[src/rtl/fetch_unit.sv]
// fetch_unit: instruction fetch responder with PC, byte prefetch buffer and req/ack memory reads
// Ports: clk/rst (sync, active-low); fetch pops the buffer head; pc_load/pc_in redirect fetch;
// instr/instr_valid/pc present the head byte and its address; mem_req/mem_addr/mem_ack/mem_data
// form the byte-read handshake to instruction memory.
module fetch_unit #(
    parameter int ADDR_WIDTH = 16,
    parameter int DEPTH = 2,
    parameter logic [ADDR_WIDTH-1:0] RESET_PC = '0
) (
    input  logic                  clk,
    input  logic                  rst,
    input  logic                  fetch,
    input  logic                  pc_load,
    input  logic [ADDR_WIDTH-1:0] pc_in,
    output logic [7:0]            instr,
    output logic                  instr_valid,
    output logic [ADDR_WIDTH-1:0] pc,
    output logic                  mem_req,
    output logic [ADDR_WIDTH-1:0] mem_addr,
    input  logic                  mem_ack,
    input  logic [7:0]            mem_data
);
    localparam int PW = $clog2(DEPTH);
    localparam int CW = PW + 1;
    typedef enum logic [1:0] {IDLE, REQ, DISCARD} state_t;
    state_t state;
    logic [7:0] buf_data [DEPTH];
    logic [ADDR_WIDTH-1:0] buf_addr [DEPTH];
    logic [PW-1:0] rd, wr;
    logic [CW-1:0] count, count_nx;
    logic [ADDR_WIDTH-1:0] fa, nfa;
    logic ack, pop, push, space;
    assign ack = mem_req && mem_ack;
    assign instr_valid = count != '0;
    assign instr = buf_data[rd];
    assign pc = buf_addr[rd];
    // a jump kills both the pop and any data returning this cycle
    assign pop = fetch && instr_valid && !pc_load;
    assign push = ack && state == REQ && !pc_load;
    assign count_nx = pc_load ? '0 : count + CW'(push) - CW'(pop);
    assign space = count_nx < CW'(DEPTH);
    assign nfa = pc_load ? pc_in : fa;
    always_ff @(posedge clk) begin
        if (!rst) begin
            state <= IDLE;
            mem_req <= 1'b0;
            mem_addr <= RESET_PC;
            fa <= RESET_PC;
            rd <= '0;
            wr <= '0;
            count <= '0;
            for (int i = 0; i < DEPTH; i++) begin
                buf_data[i] <= '0;
                buf_addr[i] <= '0;
            end
        end else begin
            count <= count_nx;
            if (pc_load) begin
                rd <= '0;
                wr <= '0;
            end else begin
                if (push) begin
                    buf_data[wr] <= mem_data;
                    buf_addr[wr] <= mem_addr;
                    wr <= wr + 1'b1;
                end
                if (pop) rd <= rd + 1'b1;
            end
            case (state)
                IDLE: begin
                    fa <= nfa;
                    if (space) begin
                        state <= REQ;
                        mem_req <= 1'b1;
                        mem_addr <= nfa;
                    end
                end
                REQ: begin
                    if (pc_load) begin
                        fa <= pc_in;
                        // same-cycle ack: drop it and retarget; otherwise wait out the stale read
                        if (ack) mem_addr <= pc_in;
                        else state <= DISCARD;
                    end else if (ack) begin
                        fa <= fa + 1'b1;
                        if (space) mem_addr <= fa + 1'b1;
                        else begin
                            state <= IDLE;
                            mem_req <= 1'b0;
                        end
                    end
                end
                DISCARD: begin
                    fa <= nfa;
                    if (ack) begin
                        if (space) begin
                            state <= REQ;
                            mem_addr <= nfa;
                        end else begin
                            state <= IDLE;
                            mem_req <= 1'b0;
                        end
                    end
                end
                default: state <= IDLE;
            endcase
        end
    end
endmodule

[config.mk]
export PLATFORM = asap7
export DESIGN_NAME = fetch_unit
export DESIGN_NICKNAME = d
export VERILOG_FILES = /design/src/rtl/fetch_unit.sv
export SDC_FILE = /design/constraint.sdc
export NUM_CORES = 1
export LEC_CHECK = 0
export BUFFER_PORTS_ARGS = -buffer_cell BUFx2_ASAP7_75t_R
export CORE_MARGIN = 1
export CORE_UTILIZATION = 60
export CORNER = TC
export CTS_CLUSTER_DIAMETER = 30
export DETAILED_ROUTE_END_ITERATION = 7
export PLACE_DENSITY = 0.85
export SLEW_MARGIN = 0
export SYNTH_ARGS = -nofsm -noshare
export SYNTH_HDL_FRONTEND = slang
export SYNTH_SLANG_ARGS = --single-unit
[constraint.sdc]
# times in ps, capacitances in fF
create_clock -name clk -period 880 [get_ports clk]
set_input_delay 88 -clock clk [delete_from_list [all_inputs] [get_ports clk]]
set_output_delay 88 -clock clk [all_outputs]
set_load 2 [all_outputs]
==> impl_metrics.env, run 1 <==
export IMPL_outcome="finished, final reports clean"
export IMPL_core_sq_um=100
export IMPL_cts_tree="done"
export IMPL_vias_per_cell=7.15
export IMPL_p_leak_nw=62.6
export IMPL_cts_buffer_depth=2
export IMPL_cts_hold_buf=0
export IMPL_setup_tns_final_ps=0
export IMPL_layout_min_cycle_time_ps=410
export IMPL_grtUsagem2_pct=21.2
export IMPL_worst_pin_slew_ps=235
export IMPL_route_m4_wl_microns=105
export IMPL_postRouteAntennaNets=0
export IMPL_placementRows=37
export IMPL_cts_setup_buffers=0
export IMPL_port_buffers=70
export IMPL_syn2layout_area_growth_pct=11.0
export IMPL_start_util_pct=61.1
export IMPL_clkSlewWorstSetupHoldPaths_ps=41
export IMPL_use_m3_pct=17.2
export IMPL_wl_per_cell_microns=1.77
export IMPL_crit_family="flip-flops"
export IMPL_synth_seq_cells=88
export IMPL_crit_arrival_ps=322
export IMPL_finalInstanceArea_sq_um=68.1
export IMPL_netlist_instances=477
export IMPL_drv_slew=0
export IMPL_final_cells=603
export IMPL_htreeDepth=3
export IMPL_power_share_combinational_pct=15.7
export IMPL_crit_path_end_kind="primary output"
export IMPL_wl_m3_microns=495
export IMPL_worst_slack_ps=470
export IMPL_critPathBufInv=1
export IMPL_max_stage_delay_ps=139
export IMPL_max_cap_violations=0
export IMPL_p_int_mw=0.182
export IMPL_synth_cell_type_count=31
export IMPL_worst_path_max_fanout=48
export IMPL_cts_resized=0
export IMPL_switching_share_pct=26.5
export IMPL_ys_seq_area_share_pct=41.8
export IMPL_drt_iter0_drc=147
export IMPL_die_w_microns=12.1
export IMPL_syn_area_sq_um=61.3
export IMPL_dpl_worst_slack_ps=435
export IMPL_ir_drop_mv=1.27
export IMPL_clock_sinks=88
export IMPL_holdWs_ps=35.1
export IMPL_die_area_sq_um=147
export IMPL_p_seq_share_pct=53.7
export IMPL_use_m4_pct=2.76
export IMPL_place_hpwl_microns=754
export IMPL_place_area_sq_um=66.3
export IMPL_grt_ovfl_total=0
export IMPL_insertion_delay_ps=67
export IMPL_power_density_nw_per_um2=3650
export IMPL_fill_cells=548
export IMPL_cts_inserted_buffers=9
export IMPL_rsz0062_at_grt="false"
export IMPL_finish_utilization_pct=67.8
export IMPL_io_pins=71
export IMPL_grtUsageTotal_pct=9.04
export IMPL_synth_warnings=1
export IMPL_clock_root_buffer="BUFx2"
export IMPL_syn_mean_instance_area_sq_um=0.129
export IMPL_place_congestion=0.529
export IMPL_syn_num_nets=506
export IMPL_reg2reg_slack_ps=510
export IMPL_synth_flop_cell="DFFHQNx1"
export IMPL_grt_max_degree=75
export IMPL_drc=0
export IMPL_grt_pass1_wl_microns=1780
export IMPL_p_total_mw=0.248
export IMPL_crit_required_ps=792
export IMPL_wl_m2_microns=426
export IMPL_die_y_microns=12.1
export IMPL_min_period_over_period_pct=46.6
export IMPL_start_kind="register"
export IMPL_skew_ps=6.44
export IMPL_vias=4313
export IMPL_grt_pass1_vias=4010
export IMPL_clockPowerShare_pct=30.5
export IMPL_async_flop_share_pct=0
export IMPL_finalNetCount=555
export IMPL_setup_viol=0
export IMPL_slew_headroom_pct=26.5
export IMPL_drive_above_1_share_pct=34.4
export IMPL_dp_cells=589
export IMPL_worstSetupPathType="register to primary output"
export IMPL_hold_viol=0
export IMPL_clock_fmax_mhz=2440
export IMPL_wl_microns=1070
export IMPL_crit_slowest_cell="DFFHQNx2"
export IMPL_busiest_layer="M2"
export IMPL_drt_first_pass_iters=4
export IMPL_n_antenna_cell=0
export IMPL_netSwitchingPower_mw=0.0659
export IMPL_hold_class="primary input to register"
export IMPL_path_cells="NAND2x1 -> OA21x2 -> BUFx2"
sequential cells by signal (all words and copies together) (netlist names), named ones only:
| signal | flops |
|---|---|
| buf_addr | 32 |
| buf_data | 16 |
| count | 2 |
| fa | 16 |
| mem_addr | 16 |
| mem_req | 1 |
| rd | 1 |
| state | 2 |
| wr | 1 |
Yosys cell counts, types with 2 or more instances:
| cell type | n | area (sq um) |
|---|---|---|
| BUFx2 | 27 | 1.97 |
| XOR2x2 | 7 | 1.12 |
| XNOR2x2 | 2 | 0.321 |
| AOI211x1 | 4 | 0.700 |
| OAI21x1 | 10 | 1.17 |
| DFFHQNx1 | 88 | 25.7 |
| OR4x1 | 4 | 0.408 |
| BUFx3 | 5 | 0.437 |
| AO21x1 | 43 | 3.76 |
| OR3x1 | 10 | 0.875 |
| AND3x1 | 38 | 3.32 |
| OA211x2 | 32 | 3.73 |
| OA21x2 | 33 | 3.37 |
| NAND2x1 | 61 | 5.34 |
| AOI21x1 | 3 | 0.350 |
| INVx1 | 56 | 2.45 |
| OAI22x1 | 16 | 2.33 |
| NOR2x1 | 2 | 0.175 |
| OR5x1 | 3 | 0.350 |
| OR2x2 | 6 | 0.525 |
| AO32x1 | 8 | 0.933 |
| AND2x2 | 10 | 0.875 |
worst reg2reg max path: stages, from the launching register on:
cell      delay, ps
DFFHQNx1         88
INVx1            38
AND4x1           49
OA211x2          37
AO31x2           73
AND2x2           51
OA21x2           21
logic make-up after synthesis:
logic type,share of synthesized area [%]
AOI/OAI and AO/OA,27.5
and+or+nand+nor,19.9
buffers and inverters,8.25
DFF,41.8
xor gates and xnor gates,2.35
adders and majority gates,0.214
metal layers:
layer | up-vias | part of all wire [%]
M1 | 1735 | -
M2 | 2273 | 40
M3 | 253 | 46
M4 | 52 | 9.9
M5 | 0 | 3.5
M6 | 0 | 0
M7 | - | 0
placed cells by master (no fill, tap or decap), types with 3 or more instances in the layout:
master / synthesis / layout
AOI21x1: 3 / 3
OA21x2: 33 / 33
INVx1: 56 / 56
AND3x1: 38 / 38
OR4x1: 4 / 4
OR5x1: 3 / 3
NAND2x1: 61 / 61
OAI22x1: 16 / 16
BUFx2: 27 / 79
OAI21x1: 10 / 10
OR3x1: 10 / 10
AO21x1: 43 / 43
AO32x1: 8 / 8
DFFHQNx1: 88 / 87
AND2x2: 10 / 10
OR2x2: 6 / 6
OA211x2: 32 / 32
BUFx10: 0 / 4
AOI211x1: 4 / 4
XOR2x2: 7 / 7
final cells by class:
class                           count  area (sq um)  share of cell area (%)
Sequential cell                    88          25.7                    37.7
Multi-Input combinational cell    299          30.6                    45.0
Inverter                           57          2.51                    3.68
Timing Repair Buffer               71          5.31                    7.80
Clock buffer                       14          1.82                    2.68
Tap cell                           74          2.16                    3.17
power groups by stage:
| stage | Sequential (mW) | Combinational (mW) | Clock (mW) |
|---|---|---|---|
| after floorplan | 0.137 | 0.0324 | 0 |
| after global placement | 0.139 | 0.0385 | 0 |
| after detailed placement | 0.139 | 0.0391 | 0 |
| after CTS | 0.133 | 0.0392 | 0.0762 |
| after global routing | 0.134 | 0.0411 | 0.0800 |
| final | 0.133 | 0.0391 | 0.0758 |
final timing paths:
path                              from                       endpoint  cells past startpoint
max                           register                         pc[10]                      3
min                        mem_data[2]   buf_data[0][2]$_SDFFCE_PN0P_                      2
max reg2reg      state[0]$_SDFFE_PN0P_       mem_addr[9]$_SDFFE_PN0P_                      6
min reg2reg  mem_addr[15]$_SDFFE_PN0P_  buf_addr[0][15]$_SDFFCE_PN0P_                      1
Note: power is estimated with default switching activity, not from simulation.
==> run 2, diff against run 1 <==
--- a/config.mk
+++ b/config.mk
@@ -5,13 +5,14 @@
 export SDC_FILE = /design/constraint.sdc
 export NUM_CORES = 1
 export LEC_CHECK = 0
+export ABC_AREA = 1
 export BUFFER_PORTS_ARGS = -buffer_cell BUFx2_ASAP7_75t_R
 export CORE_MARGIN = 1
-export CORE_UTILIZATION = 60
+export CORE_UTILIZATION = 58
 export CORNER = TC
 export CTS_CLUSTER_DIAMETER = 30
 export DETAILED_ROUTE_END_ITERATION = 7
-export PLACE_DENSITY = 0.85
+export PLACE_DENSITY = 0.82
 export SLEW_MARGIN = 0
 export SYNTH_ARGS = -nofsm -noshare
 export SYNTH_HDL_FRONTEND = slang
==> constraint.sdc (replaced) <==
# times in ps, capacitances in fF
create_clock -name clk -period 430 [get_ports clk]
set_input_delay 43 -clock clk [delete_from_list [all_inputs] [get_ports clk]]
set_output_delay 43 -clock clk [all_outputs]
set_load 2 [all_outputs]
==> run 2 against run 1 <==
Compared with the run above:
- worst hold slack lost 33 ps
- sequential share of layout area shrank 3.5 points
- routed wire length grew 8.3%
- sequential cell count is the same
- largest cell class unchanged
- largest power group unchanged
==> impl_metrics.env, run 2 <==
export IMPL_io_pins=71
export IMPL_hold_start="pc_in[7]"
export IMPL_drive_above_1_share_pct=30.1
export IMPL_setup_viol=0
export IMPL_core_sq_um=113
export IMPL_final_common_cell="DFFHQNx1"
export IMPL_syn2layout_area_growth_pct=11.7
export IMPL_path_cells="AOI211x1 -> INVx3 -> NOR2x2 -> OAI21x1 -> AOI21x1 -> AOI21x1 -> BUFx3 -> OAI21x1 -> NOR2x2"
export IMPL_ir_drop_mv=4.13
export IMPL_place_area_sq_um=72.3
export IMPL_start_kind="register"
export IMPL_crit_reg2reg_launch="count[1]$_SDFF_PN0_"
export IMPL_finalNetCount=635
export IMPL_wl_microns=1150
export IMPL_drv_slew=0
export IMPL_clock_root_buffer="BUFx4"
export IMPL_p_leak_nw=62.8
export IMPL_drc=0
export IMPL_placementRows=39
export IMPL_setup_tns_final_ps=0
export IMPL_min_path_cells=3
export IMPL_critPathBufInv=2
export IMPL_worstSetupPathType="register to register"
export IMPL_hold_class="primary input to register"
export IMPL_layout_min_cycle_time_ps=377
export IMPL_syn_num_nets=568
export IMPL_postRouteAntennaNets=0
export IMPL_place_hpwl_microns=854
export IMPL_slew_headroom_pct=33.2
export IMPL_worst_pin_slew_ps=214
export IMPL_layout_common_cells="DFFHQNx1, INVx1, BUFx2"
export IMPL_cp_num_cells=9
export IMPL_crit_family="compound AO/OA/AOI/OAI gates"
export IMPL_die_area_sq_um=163
export IMPL_grt_ovfl_total=0
export IMPL_synth_warnings=1
export IMPL_top_register="buf_addr"
export IMPL_outcome="finished, final reports clean"
export IMPL_start_util_pct=59.6
export IMPL_synth_most_common_cell="DFFHQNx1"
export IMPL_cts_resized=0
export IMPL_synth_cell_type_count=32
export IMPL_synth_seq_cells=88
export IMPL_worst_path_max_fanout=11
export IMPL_largest_reg_flops=32
export IMPL_reg2reg_depth=9
export IMPL_grt_max_degree=49
export IMPL_reg2reg_slack_ps=53
export IMPL_ys_seq_area_share_pct=38.2
export IMPL_synthTopCellsByCount="DFFHQNx1, INVx1, NOR2x1"
export IMPL_drt_iter0_drc=81
export IMPL_cts_inserted_buffers=9
export IMPL_min_period_over_period_pct=87.7
export IMPL_clock_sinks=88
export IMPL_grt_pass1_wl_microns=1950
export IMPL_synth_flop_cell="DFFHQNx1"
export IMPL_htreeDepth=3
export IMPL_syn_mean_instance_area_sq_um=0.125
export IMPL_power_density_nw_per_um2=7270
export IMPL_synthTopCellsByArea="DFFHQNx1, AO22x1, NOR2x1, INVx1, AO21x1"
export IMPL_drt_first_pass_iters=2
export IMPL_finalInstanceArea_sq_um=74.9
export IMPL_hold_viol=0
export IMPL_grt_pass1_vias=4349
export IMPL_die_y_microns=12.8
export IMPL_max_stage_delay_ps=83
export IMPL_rsz0062_at_grt="false"
export IMPL_grtUsageTotal_pct=8.94
export IMPL_port_buffers=70
export IMPL_hold_end="fa[7]$_SDFFE_PN0P_"
export IMPL_syn_area_sq_um=67.1
export IMPL_crit_slowest_cell="DFFHQNx1"
export IMPL_worst_slack_ps=52.9
export IMPL_crit_required_ps=483
export IMPL_clkSlewWorstSetupHoldPaths_ps=31
export IMPL_holdWs_ps=2.38
export IMPL_wl_per_cell_microns=1.67
export IMPL_crit_path_end_kind="register"
export IMPL_vias_per_cell=6.47
export IMPL_crit_arrival_ps=430
export IMPL_cts_tree="done"
export IMPL_dpl_worst_slack_ps=56.5
export IMPL_die_w_microns=12.8
export IMPL_cts_buffer_depth=2
export IMPL_place_congestion=0.527
export IMPL_max_cap_violations=0
export IMPL_n_antenna_cell=0
export IMPL_synth_top_cell_by_area="DFFHQNx1"
export IMPL_vias=4457
export IMPL_clock_fmax_mhz=2650
export IMPL_skew_ps=5.08
export IMPL_r2r_end="mem_addr[8]$_SDFFE_PN0P_"
export IMPL_synth_top_cell_area_share_pct=38.2
export IMPL_insertion_delay_ps=66
export IMPL_netlist_instances=539
export IMPL_async_flop_share_pct=0
## run 2: cell count changes after synthesis, sizes merged, moves of 10 or more
cell / change
OAI21: +20
NAND2: -36
OA211: -30
INV: +42
AOI21: +10
OAI22: -15
AO22: +51
NOR2: +84
AND3: -32
## run 2: cells by family (layout without fill, tap and decap cells)
kind of cell           Yosys count  in the layout  share of synthesized area, %
AO/OA/AOI/OAI                  171            171                          28.6
XOR/XNOR                         1              1                         0.239
buffers and inverters          128            200                          10.8
flip-flops                      88             88                          38.2
AND/OR/NAND/NOR                151            151                          22.1
## run 2: layout make-up
type | instances | area [sq um]
timing repair buffer | 85 | 6.28
multi-input combinational | 323 | 34.2
tap | 78 | 2.27
clock buffer | 10 | 1.36
fill | 598 | 37.6
sequential | 88 | 25.7
inverter | 99 | 4.58
clock inverter | 6 | 0.598
## run 2: timing repair
| item | CTS | global route |
|---|---|---|
| setup buffers | 0 | 0 |
| setup endpoints to repair | 0 | 0 |
| endpoints found under the hold margin | 17 | 0 |
| hold buffers | 9 | 0 |
## run 2: worst max-delay path by stage
stage | start | end | slack (ps)
after detailed placement | count[1]$_SDFF_PN0_ | mem_addr[6]$_SDFFE_PN0P_ | 56
after CTS | count[1]$_SDFF_PN0_ | mem_addr[5]$_SDFFE_PN0P_ | 54
final | count[1]$_SDFF_PN0_ | mem_addr[8]$_SDFFE_PN0P_ | 53
after global routing | state[0]$_SDFFE_PN0P_ | mem_addr[6]$_SDFFE_PN0P_ | 38
after floorplan | count[0]$_SDFF_PP0_ | mem_addr[2]$_SDFFE_PN0P_ | 98
after global placement | count[1]$_SDFF_PN0_ | mem_addr[9]$_SDFFE_PN0P_ | 67
## run 2: per-stage QoR
| step | std cells | utilization [%] | power [mW] |
|---|---|---|---|
| floorplan | 539 | - | 0.373 |
| global placement | 664 | 64.2 | 0.390 |
| detailed placement | 664 | 64.2 | 0.392 |
| CTS | 689 | 66.6 | 0.546 |
| global route | 689 | 66.6 | 0.559 |
| finish | 689 | 66.6 | 0.545 |
## run 2: where the power goes
| group | internal (mW) | switching (mW) | leakage (nW) |
|---|---|---|---|
| combinational | 0.0453 | 0.0663 | 40.7 |
| clock | 0.0694 | 0.0933 | 2.53 |
| sequential | 0.260 | 0.0103 | 19.6 |
## run 2: tightest hold or removal path, delay by kind of cell
kind	cells	cell delay [ps]
compound gates	2	26
buf+inv	1	16
## run 2: routing by layer
layer  share of wire [%]  wire (microns)  global-route usage, %
M2                    40             461                   21.0
M3                    48             552                   17.9
M4                   9.5             109                   2.06
M5                   2.5              29                   2.66
M6                     0               0                      0
M7                     0               0                      0
==> run 3, diff against run 2 <==
--- a/config.mk
+++ b/config.mk
@@ -8,11 +8,11 @@
 export ABC_AREA = 1
 export BUFFER_PORTS_ARGS = -buffer_cell BUFx2_ASAP7_75t_R
 export CORE_MARGIN = 1
-export CORE_UTILIZATION = 58
+export CORE_UTILIZATION = 50
 export CORNER = TC
 export CTS_CLUSTER_DIAMETER = 30
 export DETAILED_ROUTE_END_ITERATION = 7
-export PLACE_DENSITY = 0.82
+export PLACE_DENSITY = 0.71
 export SLEW_MARGIN = 0
 export SYNTH_ARGS = -nofsm -noshare
 export SYNTH_HDL_FRONTEND = slang
==> run 3 against run 2 <==
Compared with the run above:
- global-route usage shrank 0.64 points
- non-clock buffer count is 1 higher
- critical path depth is the same
- sequential cell count is the same
- critical path type unchanged
==> impl_metrics.env, run 3 (synthesized netlist as in run 2, its figures left out) <==
export IMPL_drc=0
export IMPL_drive_above_1_share_pct=30.2
export IMPL_hold_class="primary input to register"
export IMPL_clock_sinks=88
export IMPL_reg2reg_slack_ps=60
export IMPL_setup_tns_final_ps=0
export IMPL_dpl_worst_slack_ps=63.3
export IMPL_grt_max_degree=49
export IMPL_clkSlewWorstSetupHoldPaths_ps=28
export IMPL_switching_share_pct=30.8
export IMPL_syn2layout_area_growth_pct=12.3
export IMPL_p_seq_share_pct=50.1
export IMPL_setup_viol=0
export IMPL_start_util_pct=51.2
export IMPL_multiInputGateArea_sq_um=34.2
export IMPL_place_congestion=0.532
export IMPL_start_kind="register"
export IMPL_p_leak_nw=62.9
export IMPL_grt_pass1_wl_microns=1960
export IMPL_postRouteAntennaNets=0
export IMPL_reg2reg_depth=9
export IMPL_crit_reg2reg_launch="count[1]$_SDFF_PN0_"
export IMPL_fill_cells=696
export IMPL_outcome="finished, final reports clean"
export IMPL_die_area_sq_um=185
export IMPL_max_cap_violations=0
export IMPL_clockPowerShare_pct=29.0
export IMPL_worstSetupPathType="register to register"
export IMPL_skew_ps=5.26
export IMPL_worst_path_max_fanout=12
export IMPL_slew_headroom_pct=52.1
export IMPL_drt_first_pass_iters=2
export IMPL_power_density_nw_per_um2=7150
export IMPL_cts_buffer_depth=2
export IMPL_cts_inserted_buffers=9
export IMPL_final_common_cell="DFFHQNx1"
export IMPL_hold_viol=0
export IMPL_rsz0062_at_grt="false"
export IMPL_r2r_end="mem_addr[8]$_SDFFE_PN0P_"
export IMPL_hold_end="fa[7]$_SDFFE_PN0P_"
export IMPL_worst_pin_slew_ps=153
export IMPL_crit_required_ps=482
export IMPL_vias_per_cell=6.49
export IMPL_grt_ovfl_total=0
export IMPL_layout_min_cycle_time_ps=370
export IMPL_crit_arrival_ps=422
export IMPL_placementRows=42
export IMPL_n_antenna_cell=0
export IMPL_ir_drop_mv=2.28
export IMPL_grtUsageTotal_pct=8.30
export IMPL_layout_common_cells="DFFHQNx1, INVx1, BUFx2"
export IMPL_io_pins=71
export IMPL_worst_slack_ps=59.9
export IMPL_grt_pass1_vias=4321
export IMPL_hold_start="pc_in[7]"
export IMPL_place_hpwl_microns=864
export IMPL_finalNetCount=636
export IMPL_clock_root_buffer="BUFx4"
export IMPL_core_sq_um=131
export IMPL_p_int_mw=0.373
export IMPL_port_buffers=70
export IMPL_die_w_microns=13.6
export IMPL_min_path_cells=3
export IMPL_register_area_sq_um=25.7
export IMPL_vias=4518
export IMPL_largest_reg_flops=32
export IMPL_wl_microns=1200
export IMPL_htreeDepth=3
export IMPL_drt_iter0_drc=83
export IMPL_power_share_combinational_pct=20.9
export IMPL_clock_fmax_mhz=2700
export IMPL_drv_slew=0
export IMPL_top_register="buf_addr"
export IMPL_die_y_microns=13.6
export IMPL_insertion_delay_ps=66
export IMPL_cts_tree="done"
export IMPL_crit_path_end_kind="register"
export IMPL_min_period_over_period_pct=86.1
export IMPL_netSwitchingPower_mw=0.166
export IMPL_wl_per_cell_microns=1.72
[run 3: final cells by class]
| cell class | instances | area share (%) |
|---|---|---|
| multi-input cells | 323 | 45.4 |
| flip-flops and latches | 88 | 34.1 |
| repair buffers | 86 | 8.53 |
| inverters | 99 | 6.08 |
| well taps | 84 | 3.25 |
| clock buffers | 12 | 1.92 |
| clock inverters | 4 | 0.793 |
[run 3: timing repair]
item / in CTS / in global routing
hold buffers: 9 / 0
setup buffers: 0 / 0
resized for setup: 0 / 0
setup endpoints to repair: 0 / 0
hold endpoints to repair: 17 / 0
[run 3: critical path, cell delays in order, from the launching register on]
cell	delay, ps
DFFHQNx1	83
AOI211x1	56
INVx3	28
NOR2x2	17
OAI21x1	22
AOI21x1	20
AOI21x1	57
BUFx6f	40
OAI21x1	16
NOR2x2	13
[run 3: how the worst max path moves through the flow]
| stage | from | end | slack (ps) | depth (start not counted) |
|---|---|---|---|---|
| after floorplan | count[0]$_SDFF_PP0_ | mem_addr[2]$_SDFFE_PN0P_ | 98 | 9 |
| after global placement | count[1]$_SDFF_PN0_ | mem_addr[9]$_SDFFE_PN0P_ | 70 | 9 |
| after detailed placement | count[1]$_SDFF_PN0_ | mem_addr[8]$_SDFFE_PN0P_ | 63 | 9 |
| after CTS | count[1]$_SDFF_PN0_ | mem_addr[9]$_SDFFE_PN0P_ | 62 | 9 |
| after global routing | count[1]$_SDFF_PN0_ | mem_addr[8]$_SDFFE_PN0P_ | 43 | 9 |
| final | count[1]$_SDFF_PN0_ | mem_addr[8]$_SDFFE_PN0P_ | 60 | 9 |
[run 3: metrics by stage]
step / instance area [sq um] / std cells / hold WS [ps] / util [%] / total power [mW]
finish: 75.3 / 696 / 4.17 / 57.5 / 0.539
global route: 75.3 / 696 / 1.19 / 57.5 / 0.556
global placement: 72.7 / 671 / 63.3 / 55.4 / 0.392
detailed placement: 72.7 / 671 / 63.4 / 55.4 / 0.393
floorplan: 67.1 / 539 / 52.1 / - / 0.373
CTS: 75.3 / 696 / 3.32 / 57.5 / 0.542
[run 3: metal layers]
| metal | GRT usage [%] | routed length (microns) | vias to the layer above |
|---|---|---|---|
| M3 | 16.4 | 569 | 215 |
| M6 | 0 | 0 | 0 |
| M5 | 2.69 | 37 | 0 |
| M1 | - | - | 1877 |
| M7 | 0 | 0 | - |
| M4 | 2.86 | 108 | 40 |
| M2 | 18.6 | 484 | 2386 |
[run 3: power groups by stage]
stage | logic [mW] | registers (mW) | clock network (mW)
final | 0.113 | 0.270 | 0.156
after global routing | 0.119 | 0.271 | 0.166
after detailed placement | 0.112 | 0.281 | 0
after floorplan | 0.0945 | 0.279 | 0
after global placement | 0.111 | 0.281 | 0
after CTS | 0.114 | 0.270 | 0.158
